The PDK used here is ASAP7 with modified .lib files: the timing, capacitance and power values were changed, while the .lef, .gds and wire RC files are unchanged. All results below are for the modified .lib, and differ from what the original PDK gives.

$ cat config.mk
export PLATFORM = asap7
export DESIGN_NAME = fetch_queue
export DESIGN_NICKNAME = d
export VERILOG_FILES = /design/src/rtl/fetch_pkg.sv /design/src/rtl/queue_ptr.sv /design/src/rtl/fetch_queue.sv
export SDC_FILE = /design/constraint.sdc
export NUM_CORES = 1
export LEC_CHECK = 0
export ABC_CLOCK_PERIOD_IN_PS = 350
export BUFFER_PORTS_ARGS = -buffer_cell BUFx4_ASAP7_75t_R
export CORE_AREA = 1 1 15.4 15.6
export CORNER = TC
export CTS_CLUSTER_DIAMETER = 30
export DETAILED_ROUTE_END_ITERATION = 10
export DIE_AREA = 0 0 16.4 16.6
export HOLD_SLACK_MARGIN = 8.0
export SLEW_MARGIN = 20
export SYNTH_ARGS = -nofsm -noshare
export SYNTH_HDL_FRONTEND = slang
export SYNTH_SLANG_ARGS = --single-unit
export TC_NLDM_LIB_FILES = /design/modified/asap7sc7p5t_AO_RVT_TT_nldm_211120.lib /design/modified/asap7sc7p5t_INVBUF_RVT_TT_nldm_220122.lib /design/modified/asap7sc7p5t_OA_RVT_TT_nldm_211120.lib /design/modified/asap7sc7p5t_SIMPLE_RVT_TT_nldm_211120.lib /design/modified/asap7sc7p5t_SEQ_RVT_TT_nldm_220123.lib
$ cat constraint.sdc
# times in ps, capacitances in fF
create_clock -name clk -period 350 [get_ports clk]
set_input_delay 70 -clock clk [delete_from_list [all_inputs] [get_ports clk]]
set_output_delay 70 -clock clk [all_outputs]
set_load 1 [all_outputs]
$ cat src/rtl/fetch_pkg.sv
`default_nettype none
// ============================================================================
// Module   : fetch_pkg
// Purpose  : Types and constants shared by the fetch queue and decode stage.
//            instr_word_t      - one instruction word (16 bits)
//            FETCH_QUEUE_DEPTH - number of entries in the fetch queue
// Revision : 1.0 - initial release
// ============================================================================
package fetch_pkg;

    typedef logic [15:0] instr_word_t;

    localparam int FETCH_QUEUE_DEPTH = 4;

endpackage : fetch_pkg
`default_nettype wire

$ cat src/rtl/queue_ptr.sv
`default_nettype none
// ============================================================================
// Module   : queue_ptr
// Purpose  : Wrapping queue pointer. The low $clog2(DEPTH) bits index the
//            storage array; the extra MSB is a wrap bit that toggles on each
//            pass, so equal indices with differing wrap bits mean "full".
// Ports    : clk - clock, rising edge
//            rst - synchronous active-high reset, clears pointer
//            inc - advance pointer by one
//            clr - clear pointer to zero (overrides inc)
//            ptr - current pointer value {wrap, index}
// Revision : 1.0 - initial release
// ============================================================================
module queue_ptr #(
    parameter int DEPTH = 4
) (
    input  logic                   clk,
    input  logic                   rst,
    input  logic                   inc,
    input  logic                   clr,
    output logic [$clog2(DEPTH):0] ptr
);

    localparam int                c_ptr_w = $clog2(DEPTH) + 1;
    localparam logic [c_ptr_w-1:0] c_one  = c_ptr_w'(1);

    logic [c_ptr_w-1:0] r_ptr;

    // DEPTH is a power of two, so natural binary overflow of the full
    // pointer width gives the index wrap and the wrap-bit toggle together.
    always_ff @(posedge clk) begin
        if (rst || clr) begin
            r_ptr <= '0;
        end else if (inc) begin
            r_ptr <= r_ptr + c_one;
        end
    end

    assign ptr = r_ptr;

endmodule : queue_ptr
`default_nettype wire

$ cat src/rtl/fetch_queue.sv
`default_nettype none
// ============================================================================
// Module   : fetch_queue
// Purpose  : Ready/valid FIFO buffering instruction words between fetch and
//            decode. No combinational input-to-output path; flush discards
//            all buffered words at the next edge.
// Ports    : clk       - clock, rising edge
//            rst       - synchronous active-high reset (same effect as flush)
//            flush     - discard all contents at the next edge
//            in_valid  - fetch presents a word
//            in_ready  - queue can accept a word (not full)
//            in_data   - word from fetch
//            out_valid - head word available (not empty)
//            out_ready - decode consumes head word
//            out_data  - head word
//            level     - occupancy, 0..DEPTH
// Revision : 1.0 - initial release
// ============================================================================
module fetch_queue
    import fetch_pkg::*;
#(
    parameter int DATA_WIDTH = $bits(instr_word_t),
    parameter int DEPTH      = FETCH_QUEUE_DEPTH
) (
    input  logic                    clk,
    input  logic                    rst,
    input  logic                    flush,
    input  logic                    in_valid,
    output logic                    in_ready,
    input  logic [DATA_WIDTH-1:0]   in_data,
    output logic                    out_valid,
    input  logic                    out_ready,
    output logic [DATA_WIDTH-1:0]   out_data,
    output logic [$clog2(DEPTH):0]  level
);

    localparam int c_aw = $clog2(DEPTH);
    localparam int c_pw = c_aw + 1;

    logic [DATA_WIDTH-1:0] r_mem [DEPTH];

    logic [c_pw-1:0] w_wr_ptr;
    logic [c_pw-1:0] w_rd_ptr;
    logic            w_empty;
    logic            w_full;
    logic            w_push;
    logic            w_pop;

    // Status depends only on the pointer flops, so in_ready never sees
    // out_ready or flush: a pop at full does not open a slot that cycle.
    assign w_empty = (w_wr_ptr == w_rd_ptr);
    assign w_full  = (w_wr_ptr[c_aw-1:0] == w_rd_ptr[c_aw-1:0]) &&
                     (w_wr_ptr[c_aw] != w_rd_ptr[c_aw]);

    assign w_push = in_valid && !w_full;
    assign w_pop  = out_ready && !w_empty;

    queue_ptr #(
        .DEPTH (DEPTH)
    ) u_wr_ptr (
        .clk (clk),
        .rst (rst),
        .inc (w_push),
        .clr (flush),
        .ptr (w_wr_ptr)
    );

    queue_ptr #(
        .DEPTH (DEPTH)
    ) u_rd_ptr (
        .clk (clk),
        .rst (rst),
        .inc (w_pop),
        .clr (flush),
        .ptr (w_rd_ptr)
    );

    // Storage is never cleared; a write during flush/reset is suppressed
    // since the pointer it would have advanced is being zeroed anyway.
    always_ff @(posedge clk) begin
        if (w_push && !flush && !rst) begin
            r_mem[w_wr_ptr[c_aw-1:0]] <= in_data;
        end
    end

    assign in_ready  = !w_full;
    assign out_valid = !w_empty;
    assign out_data  = r_mem[w_rd_ptr[c_aw-1:0]];
    // Modular subtraction across the wrap bit yields occupancy 0..DEPTH.
    assign level     = w_wr_ptr - w_rd_ptr;

endmodule : fetch_queue
`default_nettype wire

$ cat asap7_excerpts/config.mk
# Some lines of asap7/config.mk
# A value set with ?= is a default, which the design's own settings replace.
export DONT_USE_CELLS          = *x1p*_ASAP7* *xp*_ASAP7*
export DONT_USE_CELLS          += SDF* ICG*
export PLACE_DENSITY ?= 0.60
export MIN_ROUTING_LAYER       ?= M2
export MIN_CLK_ROUTING_LAYER   ?= M4
export MAX_ROUTING_LAYER       ?= M7
$ cat asap7_excerpts/tech.lef
# Some lines of asap7/lef/asap7_tech_1x_201209.lef
LAYER M1
  TYPE ROUTING ;
  DIRECTION VERTICAL ;
  PITCH 0.036 ;
  WIDTH 0.018 ;
END M1
LAYER M2
  TYPE ROUTING ;
  DIRECTION HORIZONTAL ;
  WIDTH 0.018 ;
  PITCH 0.045 0.036 ;
END M2
LAYER M3
  TYPE ROUTING ;
  DIRECTION VERTICAL ;
  PITCH 0.036 ;
  WIDTH 0.018 ;
END M3
LAYER M4
  TYPE ROUTING ;
  DIRECTION HORIZONTAL ;
  PITCH 0.048 ;
  WIDTH 0.024 ;
END M4
LAYER M5
  TYPE ROUTING ;
  DIRECTION VERTICAL ;
  PITCH 0.048 ;
  WIDTH 0.024 ;
END M5
LAYER M6
  TYPE ROUTING ;
  DIRECTION HORIZONTAL ;
  PITCH 0.064 ;
  WIDTH 0.032 ;
END M6
LAYER M7
  TYPE ROUTING ;
  DIRECTION VERTICAL ;
  PITCH 0.064 ;
  WIDTH 0.032 ;
  TYPE ROUTING ;
  DIRECTION VERTICAL ;
END M7
# Some lines of asap7/lef/asap7sc7p5t_28_R_1x_220121a.lef
SITE asap7sc7p5t
  CLASS CORE ;
  SIZE 0.054 BY 0.270 ;
END asap7sc7p5t
$ cat asap7_excerpts/setRC.tcl
# Some lines of asap7/setRC.tcl
# kohm/um and fF/um, for estimates until the routed wires are extracted.
set_layer_rc -layer M2 -resistance 4.62311E-02 -capacitance 1.84542E-01
set_layer_rc -layer M3 -resistance 3.63251E-02 -capacitance 1.53955E-01
set_layer_rc -layer M4 -resistance 2.03083E-02 -capacitance 1.89434E-01
set_layer_rc -layer M5 -resistance 1.93005E-02 -capacitance 1.71593E-01
set_layer_rc -layer M6 -resistance 1.18619E-02 -capacitance 1.76146E-01
set_layer_rc -layer M7 -resistance 1.25311E-02 -capacitance 1.47030E-01
set_wire_rc -signal -resistance 3.23151E-02 -capacitance 1.73323E-01
set_wire_rc -clock -resistance 5.13971E-02 -capacitance 1.44549E-01
$ cat asap7_excerpts/modified/cells.lib
/* modified .lib: these are not the original PDK's values */
/* An excerpt, not the whole library; the values are the modified ones that the flow read. Cells:
   for some kinds of gate, the type with the most total area after synthesis of run 1. Some cells of
   the worst setup path after synthesis of run 1 are included. Delay tables are given for some arcs
   of that path, cut to the rows and columns near its slews and loads. Of an arc's conditions, only
   those that set its delay on the path are kept. Further tables are examples, with their first few
   index points only. All files have the units and conditions of the first. Other cells, attributes
   and tables are omitted. */
/* /design/modified/asap7sc7p5t_AO_RVT_TT_nldm_211120.lib (modified) */
library (asap7sc7p5t_AO_RVT_TT_nldm_211120) {
  delay_model : table_lookup;
  capacitive_load_unit (1,ff);
  leakage_power_unit : "1pW";
  time_unit : "1ps";
  voltage_unit : "1V";
  nom_voltage : 0.7;
  lu_table_template (delay_template_7x7_x1) {
    variable_1 : input_net_transition;
    variable_2 : total_output_net_capacitance;
  }
  power_lut_template (power_template_7x7_x1) {
    variable_1 : input_transition_time;
    variable_2 : total_output_net_capacitance;
  }
  cell (AO21x2_ASAP7_75t_R) {
    area : 0.10206;
    leakage_power () {
      value : 195.528;
    }
    pin (Y) {
      direction : output;
      function : "(A1 * A2) + (B)";
      max_capacitance : 92.16;
      timing () {
        related_pin : "A1";
        timing_sense : positive_unate;
        timing_type : combinational;
        cell_rise (delay_template_7x7_x1) {
          index_1 ("5, 10");
          index_2 ("1.44, 2.88, 5.76");
          values ( \
            "15.8217, 18.6763, 23.6325", \
            "16.7155, 19.5651, 24.5219" \
          );
        }
      }
      internal_power () {
        related_pin : "B";
        when : "(!A1 * !A2)";
        rise_power (power_template_7x7_x1) {
          index_1 ("5, 10");
          index_2 ("1.44, 2.88");
          values ( \
            "0.136888, 0.143702", \
            "0.133968, 0.140464" \
          );
        }
      }
    }
    pin (A1) {
      direction : input;
      capacitance : 0.445071;
    }
    pin (A2) {
      direction : input;
      capacitance : 0.45744;
    }
    pin (B) {
      direction : input;
      capacitance : 0.457957;
    }
  }
}
/* /design/modified/asap7sc7p5t_INVBUF_RVT_TT_nldm_220122.lib (modified) */
library (asap7sc7p5t_INVBUF_RVT_TT_nldm_211120) {
  lu_table_template (delay_template_7x7_x1) {
    variable_1 : input_net_transition;
    variable_2 : total_output_net_capacitance;
  }
  cell (BUFx12f_ASAP7_75t_R) {
    area : 0.26244;
    pin (Y) {
      direction : output;
      function : "A";
      max_capacitance : 368.64;
      timing () {
        related_pin : "A";
        timing_sense : positive_unate;
        timing_type : combinational;
        cell_rise (delay_template_7x7_x1) {
          index_1 ("5, 10, 20, 40");
          index_2 ("5.76, 11.52");
          values ( \
            "9.26358, 10.8429", \
            "10.3462, 11.9237", \
            "12.3183, 13.8882", \
            "15.2878, 16.8985" \
          );
        }
      }
    }
    pin (A) {
      direction : input;
      capacitance : 2.41317;
    }
  }
  cell (BUFx2_ASAP7_75t_R) {
    area : 0.0729;
    leakage_power () {
      value : 81.8556;
    }
    pin (Y) {
      direction : output;
      function : "A";
      max_capacitance : 92.16;
    }
    pin (A) {
      direction : input;
      capacitance : 0.550307;
    }
  }
  cell (INVx1_ASAP7_75t_R) {
    area : 0.04374;
    leakage_power () {
      value : 45.5313;
    }
    pin (Y) {
      direction : output;
      function : "!A";
      max_capacitance : 46.08;
    }
    pin (A) {
      direction : input;
      capacitance : 0.650924;
    }
  }
  cell (INVx6_ASAP7_75t_R) {
    area : 0.11664;
    pin (Y) {
      direction : output;
      function : "!A";
      max_capacitance : 368.64;
      timing () {
        related_pin : "A";
        timing_sense : negative_unate;
        timing_type : combinational;
        cell_rise (delay_template_7x7_x1) {
          index_1 ("20, 40, 80");
          index_2 ("5.76, 11.52");
          values ( \
            "13.7056, 18.5503", \
            "18.4056, 25.1008", \
            "24.8098, 34.002" \
          );
        }
      }
    }
    pin (A) {
      direction : input;
      capacitance : 3.65656;
    }
  }
}
/* /design/modified/asap7sc7p5t_OA_RVT_TT_nldm_211120.lib (modified) */
library (asap7sc7p5t_OA_RVT_TT_nldm_211120) {
  lu_table_template (delay_template_7x7_x1) {
    variable_1 : input_net_transition;
    variable_2 : total_output_net_capacitance;
  }
  cell (OA211x2_ASAP7_75t_R) {
    area : 0.11664;
    leakage_power () {
      value : 93.4831;
    }
    pin (Y) {
      direction : output;
      function : "(A1 * B * C) + (A2 * B * C)";
      max_capacitance : 92.16;
      timing () {
        related_pin : "A1";
        timing_sense : positive_unate;
        timing_type : combinational;
        cell_rise (delay_template_7x7_x1) {
          index_1 ("5, 10");
          index_2 ("1.44, 2.88");
          values ( \
            "23.9653, 27.7792", \
            "25.2488, 29.0676" \
          );
        }
      }
    }
    pin (A1) {
      direction : input;
      capacitance : 0.414878;
    }
    pin (A2) {
      direction : input;
      capacitance : 0.439372;
    }
    pin (B) {
      direction : input;
      capacitance : 0.33474;
    }
    pin (C) {
      direction : input;
      capacitance : 0.343786;
    }
  }
}
/* /design/modified/asap7sc7p5t_SIMPLE_RVT_TT_nldm_211120.lib (modified) */
library (asap7sc7p5t_SIMPLE_RVT_TT_nldm_211120) {
  lu_table_template (delay_template_7x7_x1) {
    variable_1 : input_net_transition;
    variable_2 : total_output_net_capacitance;
  }
  power_lut_template (power_template_7x7_x1) {
    variable_1 : input_transition_time;
    variable_2 : total_output_net_capacitance;
  }
  cell (AND3x1_ASAP7_75t_R) {
    area : 0.08748;
    leakage_power () {
      value : 59.4484;
    }
    pin (Y) {
      direction : output;
      function : "(A * B * C)";
      max_capacitance : 46.08;
      timing () {
        related_pin : "A";
        timing_sense : positive_unate;
        timing_type : combinational;
        cell_rise (delay_template_7x7_x1) {
          index_1 ("5, 10");
          index_2 ("0.72, 1.44, 2.88");
          values ( \
            "20.37, 23.8876, 29.9034", \
            "21.5751, 25.1367, 31.0834" \
          );
        }
      }
      internal_power () {
        related_pin : "C";
        rise_power (power_template_7x7_x1) {
          index_1 ("5, 10");
          index_2 ("0.72, 1.44");
          values ( \
            "0.0894193, 0.0933199", \
            "0.0864788, 0.0902007" \
          );
        }
      }
    }
    pin (A) {
      direction : input;
      capacitance : 0.60155;
    }
    pin (B) {
      direction : input;
      capacitance : 0.564075;
    }
    pin (C) {
      direction : input;
      capacitance : 0.563336;
    }
  }
  cell (FAx1_ASAP7_75t_R) {
    area : 0.20412;
    leakage_power () {
      value : 127.313;
    }
    pin (CON) {
      direction : output;
      function : "(!A * !B) + (!A * !CI) + (!B * !CI)";
      max_capacitance : 46.08;
      timing () {
        related_pin : "A";
        timing_sense : negative_unate;
        timing_type : combinational;
        cell_rise (delay_template_7x7_x1) {
          index_1 ("5, 10, 20");
          index_2 ("0.72, 1.44, 2.88");
          values ( \
            "14.572, 18.8466, 27.3491", \
            "15.7858, 20.1012, 28.5933", \
            "17.9577, 22.2677, 30.7936" \
          );
        }
      }
    }
    pin (SN) {
      direction : output;
      function : "(A * B * !CI) + (A * !B * CI) + (!A * B * CI) + (!A * !B * !CI)";
      max_capacitance : 46.08;
    }
    pin (A) {
      direction : input;
      capacitance : 1.6808;
    }
    pin (B) {
      direction : input;
      capacitance : 1.83697;
    }
    pin (CI) {
      direction : input;
      capacitance : 1.3749;
    }
  }
  cell (NAND2x1_ASAP7_75t_R) {
    area : 0.08748;
    leakage_power () {
      value : 52.9166;
    }
    pin (Y) {
      direction : output;
      function : "(!A) + (!B)";
      max_capacitance : 46.08;
      timing () {
        related_pin : "A";
        timing_sense : negative_unate;
        timing_type : combinational;
        cell_rise (delay_template_7x7_x1) {
          index_1 ("5, 10");
          index_2 ("0.72, 1.44, 2.88");
          values ( \
            "7.47151, 9.60574, 13.7684", \
            "8.7066, 10.9109, 15.0597" \
          );
        }
      }
    }
    pin (A) {
      direction : input;
      capacitance : 0.851557;
    }
    pin (B) {
      direction : input;
      capacitance : 0.851685;
    }
  }
  cell (NOR2x1_ASAP7_75t_R) {
    area : 0.08748;
    leakage_power () {
      value : 61.5471;
    }
    pin (Y) {
      direction : output;
      function : "(!A * !B)";
      max_capacitance : 46.08;
    }
    pin (A) {
      direction : input;
      capacitance : 1.15156;
    }
    pin (B) {
      direction : input;
      capacitance : 1.16976;
    }
  }
  cell (NOR3x2_ASAP7_75t_R) {
    area : 0.2916;
    pin (Y) {
      direction : output;
      function : "(!A * !B * !C)";
      max_capacitance : 92.16;
      timing () {
        related_pin : "C";
        timing_sense : negative_unate;
        timing_type : combinational;
        cell_fall (delay_template_7x7_x1) {
          index_1 ("10, 20");
          index_2 ("5.76, 11.52, 23.04");
          values ( \
            "17.6548, 25.666, 41.5275", \
            "20.4182, 28.5469, 44.2641" \
          );
        }
      }
    }
    pin (A) {
      direction : input;
      capacitance : 3.06228;
    }
    pin (B) {
      direction : input;
      capacitance : 2.99476;
    }
    pin (C) {
      direction : input;
      capacitance : 2.76262;
    }
  }
  cell (OR3x1_ASAP7_75t_R) {
    area : 0.08748;
    leakage_power () {
      value : 104.714;
    }
    pin (Y) {
      direction : output;
      function : "(A) + (B) + (C)";
      max_capacitance : 46.08;
      timing () {
        related_pin : "A";
        timing_sense : positive_unate;
        timing_type : combinational;
        cell_rise (delay_template_7x7_x1) {
          index_1 ("5, 10");
          index_2 ("0.72, 1.44");
          values ( \
            "11.1759, 13.7466", \
            "12.5835, 15.1493" \
          );
        }
      }
    }
    pin (A) {
      direction : input;
      capacitance : 0.627;
    }
    pin (B) {
      direction : input;
      capacitance : 0.586246;
    }
    pin (C) {
      direction : input;
      capacitance : 0.586549;
    }
  }
  cell (XNOR2x2_ASAP7_75t_R) {
    area : 0.16038;
    leakage_power () {
      value : 146.653;
    }
    pin (Y) {
      direction : output;
      function : "(A * B) + (!A * !B)";
      max_capacitance : 92.16;
    }
    pin (A) {
      direction : input;
      capacitance : 0.914296;
    }
    pin (B) {
      direction : input;
      capacitance : 0.883927;
    }
  }
  cell (XOR2x2_ASAP7_75t_R) {
    area : 0.16038;
    pin (Y) {
      direction : output;
      function : "(A * !B) + (!A * B)";
      max_capacitance : 92.16;
      timing () {
        related_pin : "A";
        timing_sense : negative_unate;
        timing_type : combinational;
        when : "B";
        cell_rise (delay_template_7x7_x1) {
          index_1 ("20, 40, 80");
          index_2 ("2.88, 5.76");
          values ( \
            "25.3074, 29.3438", \
            "28.5432, 32.5825", \
            "33.1693, 37.2014" \
          );
        }
      }
    }
    pin (A) {
      direction : input;
      capacitance : 0.865587;
    }
    pin (B) {
      direction : input;
      capacitance : 0.913709;
    }
  }
}
/* /design/modified/asap7sc7p5t_SEQ_RVT_TT_nldm_220123.lib (modified) */
library (asap7sc7p5t_SEQ_RVT_TT_nldm_220123) {
  lu_table_template (delay_template_7x7) {
    variable_1 : input_net_transition;
    variable_2 : total_output_net_capacitance;
  }
  power_lut_template (passive_power_template_7x1) {
    variable_1 : input_transition_time;
  }
  cell (DFFHQNx1_ASAP7_75t_R) {
    area : 0.2916;
    leakage_power () {
      value : 241.224;
    }
    pin (QN) {
      direction : output;
      function : "IQN";
      max_capacitance : 46.08;
      timing () {
        related_pin : "CLK";
        timing_sense : non_unate;
        timing_type : rising_edge;
        cell_fall (delay_template_7x7) {
          index_1 ("5, 10");
          index_2 ("1.44, 2.88, 5.76, 11.52");
          values ( \
            "51.1354, 59.5343, 72.0849, 92.9228", \
            "52.8902, 61.2899, 73.8409, 94.6737" \
          );
        }
      }
    }
    pin (CLK) {
      direction : input;
      capacitance : 0.389284;
      internal_power () {
        when : "(!D * !QN)";
        fall_power (passive_power_template_7x1) {
          index_1 ("5, 10");
          values ( \
            "0.533668, 0.530477" \
          );
        }
      }
    }
    pin (D) {
      direction : input;
      capacitance : 0.458234;
    }
    ff (IQN,IQNN) {
      clocked_on : "CLK";
      next_state : "!D";
    }
  }
}
# results with the modified .lib
### After elaboration in Yosys (flattened, before gate mapping)

Memory sizes are Yosys's and may differ from the RTL's. A register that Yosys moved wholly into a read port is not among the register bits.
Index checks and enable logic that the tools add are counted.

| cells by class | value |
|---|---|
| add/sub/neg operators | 3 |
| multipliers | 0 |
| div/mod/pow operators | 0 |
| $lt $le $gt $ge | 0 |
| eq/ne operators | 3 |
| shift-type cells | 0 |
| muxes and demuxes | 4 |
| bitwise gates (word level) | 0 |
| reductions and logical operators | 10 |

Operator list:

| cell | count |
|---|---|
| $add 3x1->3 const B | 2 |
| $logic_and 1x1->1 | 5 |
| $logic_not 1->1 | 4 |
| $mux 2 | 2 |
| $eq 3x3->1 | 1 |
| $sub 3x3->3 | 1 |
| $eq 2x2->1 | 1 |
| $mux 1 | 2 |
| $logic_or 1x1->1 | 1 |
| $ne 1x1->1 | 1 |

| word-level totals | value |
|---|---|
| register bits | 6 |
| bits in latches | 0 |
| bits in writable memories | 64 |
| memory bits (read-only) | 0 |
| bits of input ports | 21 |
| logic and storage cells | 23 |
| memories | 1 |

Memories:

| memory | depth | width | read ports | clocked after memory_dff | write ports | line | text |
|---|---|---|---|---|---|---|---|
| r_mem | 4 | 16 | 1 | 1 | 1 | fetch_queue.sv:40 | `logic [DATA_WIDTH-1:0] r_mem [DEPTH];` |

### Logic depth before layout (Yosys ltp)

Gate-level depths: netlist of run 1.

| depth | value |
|---|---|
| depth in word-level cells | 8 |
| mapped depth | 8 |
| gate-level depth less buffers | 5 |

### By module

From an unflattened synthesis of run 1, not the netlist that was laid out.

| unflattened totals | value |
|---|---|
| cells, all modules | 429 |
| area, all modules | 52.167 um2 |

By module, submodules not included:

| module | instances | cells each | area an instance (um2) | seq. area each (um2) |
|---|---|---|---|---|
| fetch_queue | 1 | 395 | 47.852 | 18.662 |
| queue_ptr | 2 | 17 | 2.158 | 0.875 |

### Worst setup path after synthesis of run 1

OpenSTA, ideal clock, no wires.

| timing | value |
|---|---|
| path type | reg-to-output |
| start point | register u_wr_ptr.r_ptr[1], in the netlist u_wr_ptr.ptr[1] |
| end point | output port in_ready |
| data arrival time | 166.8 ps |
| setup slack | 113.2 ps |
| stages on the path, launching flop included | 6 |
| cell sequence | DFFHQNx1 -> XOR2x2 -> NOR3x2 -> INVx6 -> BUFx12f -> BUFx12f |

| between the ends | value |
|---|---|
| word-level cells in the longest chain between the ends | 3 |

RTL lines:

| what | line | text |
|---|---|---|
| start: declaration | queue_ptr.sv:27 | `logic [c_ptr_w-1:0] r_ptr;` |
| start signal: assignment | queue_ptr.sv:35 | `r_ptr <= r_ptr + c_one;` |
| $eq 2x2->1 | fetch_queue.sv:52 | `assign w_full = (w_wr_ptr[c_aw-1:0] == w_rd_ptr[c_aw-1:0]) &&` |
| $logic_and 1x1->1 | fetch_queue.sv:52 |  |
| $logic_not 1->1 | fetch_queue.sv:86 | `assign in_ready = !w_full;` |
| end: declaration | fetch_queue.sv:29 | `output logic in_ready,` |

Every way passes these cells.

### The excerpt's cells in the synthesized netlist of run 1

Instances and area:

| cell | count | total area (um2) |
|---|---|---|
| DFFHQNx1 | 72 | 20.995 |
| AO21x2 | 42 | 4.287 |
| AND3x1 | 36 | 3.149 |
| INVx1 | 54 | 2.362 |
| OA211x2 | 18 | 2.100 |
| NAND2x1 | 22 | 1.925 |
| NOR2x1 | 19 | 1.662 |
| OR3x1 | 18 | 1.575 |
| BUFx2 | 18 | 1.312 |
| BUFx12f | 2 | 0.525 |
| XNOR2x2 | 3 | 0.481 |
| XOR2x2 | 3 | 0.481 |
| NOR3x2 | 1 | 0.292 |
| FAx1 | 1 | 0.204 |
| INVx6 | 1 | 0.117 |
| other types (13) | 94 | 9.608 |
| all cells | 404 | 51.074 |

### Slew, load and delay along the worst setup path after synthesis of run 1

OpenSTA, ideal clock, no wires.

| launch | value |
|---|---|
| path type | reg-to-output |
| clock arrival at the launching flip-flop | 0.0 ps |

Arcs:

| cell | arc | edge in and out | slew at the input (ps) | load capacitance (fF) | arc delay (ps) |
|---|---|---|---|---|---|
| DFFHQNx1 | CLK -> QN | rise -> fall | 0.0 | 5.50 | 69.2 |
| XOR2x2 | A -> Y | fall -> rise | 52.0 | 4.11 | 31.7 |
| NOR3x2 | C -> Y | rise -> fall | 15.2 | 7.91 | 22.1 |
| INVx6 | A -> Y | fall -> rise | 31.5 | 9.33 | 20.1 |
| BUFx12f | A -> Y | rise -> rise | 23.4 | 7.49 | 13.3 |
| BUFx12f | A -> Y | rise -> rise | 6.8 | 8.91 | 10.5 |

| end of the path | value |
|---|---|
| data arrival time | 166.8 ps |
| data required time | 280.0 ps |
| setup slack | 113.2 ps |

# results with the modified .lib
==> results, run 1 <==
- The run finished with clean final reports.
- STA classifies the critical path endpoint as an output port.
- The number of buffers inserted to repair setup after CTS is 0.
- The synthesized netlist contains 28 unique library cells.
- In this run the static leakage power is 47.9 nW.
- Synthesis inferred 72 register bits.
- The largest total area in the synthesized netlist belongs to DFFHQNx1_ASAP7_75t_R.
- After clock tree synthesis, the clock-pin slew on the worst setup and hold paths is 13 ps.
- The die is 16.4 µm wide.
- The largest vdd supply drop is 0.00204 V.
- The count of buffers added on input and output ports is 41.
- The TritonCTS clock tree is done.
- The clock latency of the later-clocked register in the worst-skew pair is 36 ps.
- The vias per cell is 6.40.
- The number of detailed-route iterations in the first pass is 3.
- In the synthesized netlist the async set-or-reset flop fraction comes to 0%.
- The mean cell area of the mapped netlist is 0.126 µm².
- The synthesis-to-layout area growth is 12.8%.
- The predominant post-synthesis flop cell is DFFHQNx1_ASAP7_75t_R.
- Synthesis produced 404 cells.
- The final critical-path setup slack is 34.2 ps.
- In the post-synthesis netlist, the cell with the most instances is DFFHQNx1_ASAP7_75t_R.
- At the end of routability-driven placement, the weighted congestion stood at 0.505.
- Setup violations remaining at the end of the flow were counted as 0.
- The die is 16.6 µm tall.
- The hold buffer count at CTS is 0.
- Dividing the detail-routed wire length by the instance count gives 1.95 µm.
- The maximum root-to-sink buffer count is 2.
- The tightest min-delay check is of the in2reg type.
- The maximum clock rate is 3.17 GHz.
- Data on the critical path arrives at its endpoint at 246 ps.
- The worst setup slack after placement is 72.9 ps.
- Summed over its instances, the top area cell type makes up 41.1% of the synthesized netlist area.
- The number of max-cap violations is 0.
- Once the clock tree was built, the resizer swapped 0 gates to a different size.
- The number of pins with negative max-slew slack in the final report is 0.
- The first-pass GRT wire length is 1660 µm.
- The setup path with the least slack is of type reg2out.
- For this run, the share of the core covered by cells in the final layout is 28.0%.
- The I/O pin count is 42.
- At the worst endpoint, the required time is 280 ps.
- The total overflow left after global routing is 0.
- Detailed routing inserted a total of 3475 vias.
- The clock net in this run drives a total of 72 sinks.
- The ratio of cells with drive above 1 in the final layout is 35.2%.
- The largest fanout on the critical path is 17.
- The count of standard-cell rows is 53.
- In this run the power density over the cells is 9520 nW/µm².
- The minimum period implied by the final worst setup slack is 316 ps.
- The final worst-path cycle share is 90.2%.
- The count of routing violations after the opening detailed-route iteration is 58.
- After synthesis, the cell types taking the most area are DFFHQNx1_ASAP7_75t_R (41%), AO21x2_ASAP7_75t_R (8.4%), AO21x1_ASAP7_75t_R (6.9%), AND3x1_ASAP7_75t_R (6.2%), INVx1_ASAP7_75t_R (4.6%).
- The effective utilization at floorplan is 24.8%.
- The synthesized netlist occupies a cell area of 51.1 µm².
- Sorting the synthesized cells by how often they occur yields DFFHQNx1_ASAP7_75t_R (72), INVx1_ASAP7_75t_R (54), AO21x2_ASAP7_75t_R (42), AO21x1_ASAP7_75t_R (40), AND3x1_ASAP7_75t_R (36).
- 0 antenna diodes ended up in the layout.
- The hold violation total from the final report is 0.
- The pin count of the biggest net entering global routing is 65.
- The final clock skew is 2.09 ps.
- After detailed routing, the number of remaining DRC violations is 0.
- In this run the number of H-tree levels came out at 3.
- The number of global-route vias before repair came to 3338.
- The area of the placeable core is 206 µm².
- Setup repair after global routing left no endpoint under its margin.
- Summing internal, switching and leakage power gives 549 µW.
- The count of warnings emitted by yosys is 1.
- After synthesis, flip-flops and latches occupy 41.1% of the total area.
- Adding up every negative setup slack in the final design gives 0 ps.
- The die covers 272 µm².
- The clock root buffer master is BUFx4_ASAP7_75t_R.
- The number of nets in the layout is 457.
- The number of antenna-violating nets in the routed design is 0.
- The synthesized net count is 426.
- The critical path launch point type is a flip-flop.
- The pin slew with the least headroom to its limit is 122 ps.
- The TritonCTS buffer count is 9.
- The overall routing resource usage is 4.80%.
- After detailed routing, the total wire length is 1060 µm.
- The headroom to the max-slew limit is 61.9%.
- The HPWL after detailed placement is 714 µm.
[flip-flops by register name (all words and copies together), names as in the netlist, named ones only]
| register | cells |
|---|---|
| r_mem | 64 |
| u_rd_ptr.ptr | 3 |
| u_wr_ptr.ptr | 3 |
[layer usage]
layer  wire, µm  vias up  GRT usage (%)
M5           25        0           1.33
M7            0        -              0
M4           74       34           1.52
M1            -     1404              -
M2          435     1874           10.8
M6            0        0              0
M3          524      163           9.71
[power by group]
group | internal, mW | total [mW] | switching [mW]
Clock | 0.0745 | 0.143 | 0.0687
Combinational | 0.0630 | 0.105 | 0.0418
Sequential | 0.280 | 0.301 | 0.0207
[critical path: stages, from the launching register on]
cell and delay (ps):
DFFHQNx1_ASAP7_75t_R 49, BUFx3_ASAP7_75t_R 20, INVx1_ASAP7_75t_R 46, OA211x2_ASAP7_75t_R 57
AO21x1_ASAP7_75t_R 19, BUFx4_ASAP7_75t_R 16
[cells in the final DEF, fill, tap and decap left out, drive strengths merged]
cell type,synthesis,final
AND3,36,36
AND2,3,3
OAI21,2,2
OA31,1,1
OA21,17,17
OR3,18,18
OR5,1,1
OA211,18,18
INV,56,56
NOR2,20,20
AO21,82,82
XNOR2,3,3
BUF,29,62
XOR2,3,3
NAND2,22,22
AOI21,17,17
NOR3,1,1
DFFHQN,72,72
FA,1,1
AND4,2,2
[layout make-up]
type,instances,area (µm²)
flip-flops and latches,72,21.0
multi-input cells,247,24.6
clock buffers,13,1.49
well taps,106,3.09
inverters,56,2.55
repair buffers,49,4.88
fillers,927,148
[logic make-up after synthesis]
| logic type | synth area share, % |
|---|---|
| XOR/XNOR | 1.88 |
| adder cells (fa/ha/maj) | 0.400 |
| AND/OR/NAND/NOR | 18.4 |
| buffers and inverters | 10.7 |
| AO/OA/AOI/OAI | 27.5 |
| flip-flops | 41.1 |
[path summary, 6_finish.rpt]
check | start | endpoint | slack (ps) | cells after the start
worst max-delay path | flip-flop | out_data[5] | 34 | 5
worst min-delay path | in_data[15] | r_mem[2][15]$_DFFE_PP_ | 50 | 2
worst max register to register | u_wr_ptr.ptr[1]$_SDFFE_PP0P_ | r_mem[3][9]$_DFFE_PP_ | 91 | 5
worst min register to register | r_mem[2][1]$_DFFE_PP_ | r_mem[2][1]$_DFFE_PP_ | 61 | 2
[through the flow]
step | std cells | area, µm² | hold WS (ps)
final | 543 | 57.6 | 49.7
after global routing | 543 | 57.6 | 47.8
after CTS | 543 | 57.6 | 49.6
after detailed placement | 530 | 56.1 | 61.1
after global placement | 530 | 56.1 | 60.4
after floorplan | 404 | 51.1 | 59.1
Note: power is estimated with default switching activity, not from simulation.
==> inputs of run 2 (changes only) <==
--- a/config.mk
+++ b/config.mk
@@ -5,13 +5,14 @@
 export SDC_FILE = /design/constraint.sdc
 export NUM_CORES = 1
 export LEC_CHECK = 0
+export ABC_AREA = 1
 export ABC_CLOCK_PERIOD_IN_PS = 350
 export BUFFER_PORTS_ARGS = -buffer_cell BUFx4_ASAP7_75t_R
-export CORE_AREA = 1 1 15.4 15.6
+export CORE_AREA = 1 1 17.7 17.9
 export CORNER = TC
 export CTS_CLUSTER_DIAMETER = 30
 export DETAILED_ROUTE_END_ITERATION = 10
-export DIE_AREA = 0 0 16.4 16.6
+export DIE_AREA = 0 0 18.7 18.9
 export HOLD_SLACK_MARGIN = 8.0
 export SLEW_MARGIN = 20
 export SYNTH_ARGS = -nofsm -noshare
# results with the modified .lib
==> results, run 2 <==
- The share of flip-flops with an asynchronous set or reset is 0% (unchanged).
- The weighted congestion reported at the end of routability-driven placement came to 0.526 (+4.1%).
- The required time of the worst setup path was 280 ps (about the same).
- The count of warnings emitted by yosys is 1 (unchanged).
- The mean cell area of the mapped netlist is 0.138 µm² (+9.1%).
- In the post-synthesis netlist, the biggest area contributors are DFFHQNx1_ASAP7_75t_R (31%), NAND3x1_ASAP7_75t_R (16%), NAND2x2_ASAP7_75t_R (13%), OAI21x1_ASAP7_75t_R (11%), AO21x1_ASAP7_75t_R (8.5%).
- The critical path class is reg2out.
- The number of antenna-violating nets in the routed design is 0 (unchanged).
- The number of flip-flops and latches in the synthesized netlist came to 72 (unchanged).
- The deepest level of the CTS H-tree is 3 (unchanged).
- The TritonCTS buffer count was 9 (unchanged).
- The number of buffers inserted to repair setup after CTS is 0 (unchanged).
- The internal power contribution is 406 µW (-2.9%).
- The portion of total power attributed to sequential cells is 48.8% (-6.0 points).
- The start point of the worst hold path is in_data[2].
- The count of standard-cell rows is 62 (+17%).
- The via total after detailed routing was 3951 (+14%).
- The run finished with clean final reports.
- The fraction of the mapped netlist area in compound gates came to 20.4% (-7.2 points).
- The largest fanout on the critical path came to 17 (unchanged).
- The switching component of the power is 175 µW (+34%).
- The hold violation total from the final report came to 0 (unchanged).
- The count of unresolved DRC violations after routing came to 0 (unchanged).
- The synthesized net count is 516 (+21%).
- The critical path launch point type is a flip-flop.
- The maximum clock rate is 3.30 GHz (+4.2%).
- The arrival time reported for the critical path endpoint is 233 ps (-13 ps).
- The effective utilization at floorplan is 24.5% (-0.37 points).
- The sequential cell area fraction in the yosys report came to 30.8% (-10 points).
- The count of endpoints failing setup in the final report was 0 (unchanged).
- The overall routing resource usage was 4.46% (-0.34 points).
- The number of pins with negative max-slew slack in the final report is 0 (unchanged).
- The pin count of the biggest net entering global routing is 65 (unchanged).
- The combinational family with the most area after synthesis is simple AND/OR/NAND/NOR gates.
- The average wire length per cell after detail routing is 1.90 µm (-2.9%).
- The leakage power summed over all cells is 48.2 nW (+0.72%).
- The pin slew with the least headroom to its limit is 136 ps (+14.1 ps).
- The top cell types in the final layout, fill and taps aside, are DFFHQNx1_ASAP7_75t_R (72), INVx1_ASAP7_75t_R (71), NAND3x1_ASAP7_75t_R (67).
- Setup repair after global routing left no endpoint under its margin.
- The count of routing violations after the opening detailed-route iteration is 62 (+6.9%).
- The adder-cell area share of the yosys netlist is 0.299% (-0.10 points).
- The worst hold endpoint is r_mem[2][2]$_DFFE_PP_.
- The quantity of I/O buffers inserted on ports is 41 (unchanged).
- By count the netlist is led by DFFHQNx1_ASAP7_75t_R (72), INVx1_ASAP7_75t_R (71), NAND3x1_ASAP7_75t_R (67), AO21x1_ASAP7_75t_R (66), OAI21x1_ASAP7_75t_R (64).
- The worst register-to-register path ends at r_mem[0][13]$_DFFE_PP_.
- The number of clock sinks seen by CTS is 72 (unchanged).
- The number of flip-flops in the largest register is 64 (unchanged).
- The number of max-cap violations came to 0 (unchanged).
- The hold buffer count at CTS is 0 (unchanged).
- The most instantiated library cell after synthesis is DFFHQNx1_ASAP7_75t_R.
- The number of cells traversed by the worst hold path is 3 (+1).
- The final worst-path cycle share is 86.6% (-3.6 points).
- The worst hold-check path type is in2reg.
- The routed wire length is 1240 µm (+17%).
- The headroom to the max-slew limit is 57.5% (-4.4 points).
- The xor and xnor fraction of the mapped netlist area came to 2.40% (+0.51 points).
- The portion of total power attributed to combinational logic is 24.5% (+5.4 points).
- The post-synthesis instance total is 494 (+22%).
- The cell area after technology mapping came to 68.2 µm² (+33%).
- The I/O pin count is 42 (unchanged).
- The worst reg-to-reg setup slack is 84 ps (-7 ps).
- The clock latency of the later-clocked register in the worst-skew pair was 37 ps (+2 ps).
- The final global-route overflow total came to 0 (unchanged).
- The final core area utilization is 26.8% (-1.3 points).
- The worst hold slack came to 50.2 ps (+0.484 ps).
- The HPWL reported at the end of detailed placement is 816 µm (+14%).
- The number of resized instances in the post-cts repair step is 0 (unchanged).
- The diode insertion count for antenna repair is 0 (unchanged).
- The count of cells along the worst register-to-register path was 5 (unchanged).
- The area share of the largest cell type after synthesis was 30.8% (-10 points).
- The predominant post-synthesis flop cell is DFFHQNx1_ASAP7_75t_R.
- The maximum root-to-sink buffer count is 2 (unchanged).
- The kind of capture point of the worst setup path is an output port.
- The largest vdd supply drop came to 0.00179 V (-12%).
- The biggest area contributor in the post-synthesis netlist is DFFHQNx1_ASAP7_75t_R.
- The share of total power consumed by net switching is 30.2% (+6.3 points).
- The first-pass GRT wire length is 1960 µm (+18%).
- The worst register-to-register path begins at u_wr_ptr.ptr[0]$_SDFFE_PP0P_.
- The die span in y was 18.9 µm (+14%).
- The die width is 18.7 µm (+14%).
- The number of distinct library cells after synthesis is 26 (-7.1%).
- The area of the die is 353 µm² (+30%).
- The areal power density over the cells was 7790 nW/µm² (-18%).
- The number of nets in the layout is 546 (+19%).
- The final setup TNS came to 0 ps (unchanged).
- The clock transition at the registers of the reported paths is 14 ps (about the same).
- The area of the placeable core is 278 µm² (+35%).
- The minimum period implied by the final worst setup slack is 303 ps (-12.7 ps).
- The simple-gate share of the synthesized area is 34.9% (+17 points).
- The number of global-route vias before repair was 3829 (+15%).
- Compared with the post-synthesis result, the final layout area differs by 9.35%.
- The commonest non-fill, non-tap cell in the layout is DFFHQNx1_ASAP7_75t_R.
- The vias per cell is 6.05 (-5.5%).
- TritonCTS built the clock tree.
- The tree is rooted in a BUFx4_ASAP7_75t_R.
- The count of fill cells added during filler insertion is 1248 (+35%).
- The ratio of cells with drive above 1 in the final layout is 28.5% (-6.7 points).
- The clock network fraction of total power is 26.7% (+0.6 points).
- The number of detailed-route iterations in the first pass is 4 (+1).
- The final clock skew is 2.34 ps (+0.256 ps).
-- run 2: cell families (layout without fill, tap and decap cells) --
logic type                 Yosys count  count (layout)
and+or+nand+nor                    167             167
AOI/OAI and AO/OA                  135             135
buffers and inverters              109             144
DFF                                 72              72
xor gates and xnor gates            10              10
adders and majority gates            1               1
-- run 2: worst max path at each step --
stage	slack (ps)	end	startpoint	cells past startpoint
floorplan	123	out_data[10]	flip-flop	5
global placement	86	r_mem[0][14]$_DFFE_PP_	u_wr_ptr.ptr[0]$_SDFFE_PP0P_	5
detailed placement	86	r_mem[0][13]$_DFFE_PP_	u_wr_ptr.ptr[0]$_SDFFE_PP0P_	5
CTS	46	out_data[3]	flip-flop	6
global route	36	out_data[13]	flip-flop	6
finish	47	out_data[13]	flip-flop	6
-- run 2: power groups by stage --
| stage | combinational, mW | sequential, mW | clock (mW) |
|---|---|---|---|
| floorplan | 0.109 | 0.288 | 0 |
| global placement | 0.144 | 0.290 | 0 |
| detailed placement | 0.145 | 0.290 | 0 |
| CTS | 0.145 | 0.284 | 0.157 |
| global route | 0.151 | 0.285 | 0.165 |
| finish | 0.142 | 0.284 | 0.155 |
-- run 2: critical path: stages, from the launching register on --
cell	delay, ps
DFFHQNx1_ASAP7_75t_R	50
BUFx3_ASAP7_75t_R	20
INVx1_ASAP7_75t_R	52
AO21x1_ASAP7_75t_R	28
AO21x1_ASAP7_75t_R	19
NAND2x1_ASAP7_75t_R	9
BUFx4_ASAP7_75t_R	14
-- run 2: per-stage QoR --
step	cells	area [µm²]	setup WS (ps)	power, mW
5_1_grt	653	74.5	36.2	0.601
6_report	653	74.5	46.9	0.581
2_1_floorplan	494	68.2	123	0.397
4_1_cts	653	74.5	45.8	0.586
3_5_place_dp	637	72.9	86.3	0.435
3_3_place_gp	637	72.9	86.4	0.434
-- run 2: final cells by class --
class	instances	area, µm²	area share [%]
Clock inverter	3	0.219	0.293
Clock buffer	13	1.43	1.92
Timing Repair Buffer	50	5.09	6.83
Multi-Input combinational cell	313	39.5	53.0
Sequential cell	72	21.0	28.2
Inverter	78	3.66	4.91
Tap cell	124	3.62	4.85
-- run 2: routing by layer --
metal  vias to the layer above  share of wire, %  global-route usage, %  wire length, µm
M6                           0                 0                      0                0
M7                           -                 0                      0                0
M1                        1633                 -                      -                -
M5                           0               3.2                   1.46               39
M4                          36               5.4                   1.58               67
M2                        2174                43                   10.3              537
M3                         108                48                   8.51              594
==> inputs of run 3 (changes only) <==
--- a/config.mk
+++ b/config.mk
@@ -14,6 +14,7 @@
 export DETAILED_ROUTE_END_ITERATION = 10
 export DIE_AREA = 0 0 18.7 18.9
 export HOLD_SLACK_MARGIN = 8.0
+export SKIP_LAST_GASP = 1
 export SLEW_MARGIN = 20
 export SYNTH_ARGS = -nofsm -noshare
 export SYNTH_HDL_FRONTEND = slang
==> constraint.sdc (replaced) <==
# times in ps, capacitances in fF
create_clock -name clk -period 350 [get_ports clk]
set_input_delay 0 -clock clk [delete_from_list [all_inputs] [get_ports clk]]
set_output_delay 0 -clock clk [all_outputs]
set_load 1 [all_outputs]
# results with the modified .lib
==> results, run 3 (synthesized netlist as in run 2, its figures left out) <==
- The clock root buffer master is BUFx4_ASAP7_75t_R.
- The number of resized instances in the post-cts repair step came to 0 (unchanged).
- The area of the placeable core was 278 µm² (unchanged).
- The final worst-path cycle share is 77.1% (-9.5 points).
- The arrival time reported for the critical path endpoint is 296 ps (+62 ps).
- The total buffers and inverters traversed by the critical path came to 3 (unchanged).
- The required time of the worst setup path is 376 ps (+96 ps).
- The count of endpoints failing setup in the final report came to 0 (unchanged).
- The TritonCTS clock tree is done.
- The largest vdd supply drop is 0.00196 V (+9.0%).
- The final core area utilization is 28.8% (+2.0 points).
- The number of clock sinks seen by CTS was 72 (unchanged).
- The pin slew with the least headroom to its limit is 149 ps (+12.7 ps).
- The hold buffer count at CTS is 77 (+77).
- The clock latency of the later-clocked register in the worst-skew pair is 37 ps (about the same).
- STA classifies the critical path startpoint as a flip-flop.
- The weighted congestion reported at the end of routability-driven placement was 0.512 (-2.8%).
- The minimum period implied by the final worst setup slack is 270 ps (-33.1 ps).
- The quantity of I/O buffers inserted on ports is 41 (unchanged).
- The M2 layer wirelength in the final routing came to 537 µm (unchanged).
- The top cell types in the final layout, fill and taps aside, are BUFx2_ASAP7_75t_R (79), DFFHQNx1_ASAP7_75t_R (72), INVx1_ASAP7_75t_R (71).
- The I/O pin count was 42 (unchanged).
- The synthesis-to-layout area growth is 17.5%.
- The ratio of cells with drive above 1 in the final layout is 37.7% (+9.2 points).
- The die span in y came to 18.9 µm (unchanged).
- The deepest level of the CTS H-tree came to 3 (unchanged).
- The areal power density over the cells was 7280 nW/µm² (-6.6%).
- The filler-free cell count of the finished design is 731 (+12%).
- The total cell area at the placement stage is 73.0 µm² (+0.16%).
- The HPWL reported at the end of detailed placement is 805 µm (-1.4%).
- The routed wire length is 1300 µm (+4.7%).
- The largest fanout on the critical path is 64 (+47).
- The slowest stage of the critical path belongs to the cell DFFHQNx1_ASAP7_75t_R.
- The effective utilization at floorplan came to 24.5% (unchanged).
- The critical path class is reg2reg.
- The vias per cell was 5.91 (-2.3%).
- The cell count after placement is 639 (+0.31%).
- The count of routing violations after the opening detailed-route iteration was 64 (+3.2%).
- The maximum root-to-sink buffer count is 2 (unchanged).
- Grouping stages by cell kind, the critical path spends the most delay in flip-flops.
- The overall routing resource usage was 4.67% (+0.21 points).
- The pin count of the biggest net entering global routing is 65 (unchanged).
- Walking the worst path, the cells encountered are BUFx3, XOR2x2, NOR2x2, AOI211x1, BUFx6f, NAND3x1, BUFx2, NAND2x2.
- The library cell used most frequently in the layout, excluding fill and tap cells, is BUFx2_ASAP7_75t_R.
- The maximum clock rate is 3.70 GHz (+12%).
- The total M3 wirelength after detailed routing is 647 µm (+8.9%).
- In this run the worst hold path is classified as in2reg.
- The run finished with clean final reports.
- The number of buffers inserted to repair setup after CTS came to 0 (unchanged).
- The number of pins with negative max-slew slack in the final report is 0 (unchanged).
- The clock transition at the registers of the reported paths is 13 ps (about the same).
- The count of standard-cell rows is 62 (unchanged).
- The final standard cell area without fillers was 80.1 µm² (+7.5%).
- The via total after detailed routing is 4323 (+9.4%).
- The final setup TNS is 0 ps (unchanged).
- The number of global-route vias before repair is 4190 (+9.4%).
- The area taken by flip-flops and latches is 21.0 µm² (unchanged).
- The area of the die is 353 µm² (unchanged).
- The delay of the slowest cell on the worst path is 79 ps (+27 ps).
- The headroom to the max-slew limit is 53.6% (-4.0 points).
- The first-pass GRT wire length is 2080 µm (+6.3%).
- The worst reg-to-reg setup slack was 80 ps (-4 ps).
- The final global-route overflow total is 0 (unchanged).
- The hold violation total from the final report came to 0 (unchanged).
- The TritonCTS buffer count is 9 (unchanged).
- The number of antenna-violating nets in the routed design is 0 (unchanged).
- The leakage power summed over all cells is 52.1 nW (+8.1%).
- The number of max-cap violations is 0 (unchanged).
- The count of fill cells added during filler insertion is 1266 (+1.4%).
- Setup repair after global routing left no endpoint under its margin.
- The average wire length per cell after detail routing is 1.77 µm (-6.5%).
- The number of nets in the layout is 625 (+14%).
- The number of detailed-route iterations in the first pass was 3 (-1).
- The routed length on M4 came to 89 µm (+33%).
- The count of unresolved DRC violations after routing is 0 (unchanged).
- STA classifies the critical path endpoint as a flip-flop.
- The diode insertion count for antenna repair is 0 (unchanged).
- The die width is 18.7 µm (unchanged).
- The final clock skew is 2.50 ps (+0.159 ps).
- The multi-input combinational cell area is 39.5 µm² (unchanged).
- The number of flip-flops in the largest register came to 64 (unchanged).
-- run 3: metrics by stage --
stage | hold WS, ps | setup WS (ps) | power [mW]
4_1_cts | 9.59 | 86.5 | 0.589
2_1_floorplan | 1.66 | 158 | 0.397
3_5_place_dp | 20.8 | 98.2 | 0.435
3_3_place_gp | 20.3 | 101 | 0.434
6_report | 11.6 | 80.0 | 0.583
5_1_grt | 10.8 | 72.2 | 0.604
-- run 3: layout make-up --
| class | count | area share [%] |
|---|---|---|
| timing repair buffer | 129 | 13.5 |
| clock inverter | 2 | 0.182 |
| tap | 124 | 4.51 |
| clock buffer | 13 | 1.69 |
| sequential | 72 | 26.2 |
| inverter | 78 | 4.57 |
| multi-input combinational | 313 | 49.3 |
-- run 3: where the power goes --
group          total, mW  internal (mW)  switching [mW]
Sequential         0.283          0.270          0.0133
Combinational      0.154         0.0717          0.0824
Clock              0.146         0.0676          0.0784
-- run 3: final timing paths --
kind	from	endpoint	cells after the start
setup reg to reg	u_wr_ptr.ptr[0]$_SDFFE_PP0P_	r_mem[2][13]$_DFFE_PP_	8
hold / removal	rst	u_wr_ptr.ptr[0]$_SDFFE_PP0P_	4
hold reg to reg	r_mem[1][7]$_DFFE_PP_	r_mem[1][7]$_DFFE_PP_	3
setup / recovery	u_wr_ptr.ptr[0]$_SDFFE_PP0P_	r_mem[2][13]$_DFFE_PP_	8
-- run 3: layer usage --
| layer | vias to the layer above | GRT usage [%] | share of wire, % |
|---|---|---|---|
| M7 | - | 0 | 0 |
| M6 | 0 | 0 | 0 |
| M5 | 0 | 0.887 | 1.6 |
| M4 | 26 | 1.88 | 6.9 |
| M3 | 151 | 9.33 | 50 |
| M2 | 2353 | 10.7 | 41 |
| M1 | 1793 | - | - |
-- run 3: worst reg2reg max path: stages, from the launching register on --
cell,delay (ps)
DFFHQNx1_ASAP7_75t_R,79
BUFx3_ASAP7_75t_R,26
XOR2x2_ASAP7_75t_R,26
NOR2x2_ASAP7_75t_R,11
AOI211x1_ASAP7_75t_R,14
BUFx6f_ASAP7_75t_R,29
NAND3x1_ASAP7_75t_R,55
BUFx2_ASAP7_75t_R,15
NAND2x2_ASAP7_75t_R,5
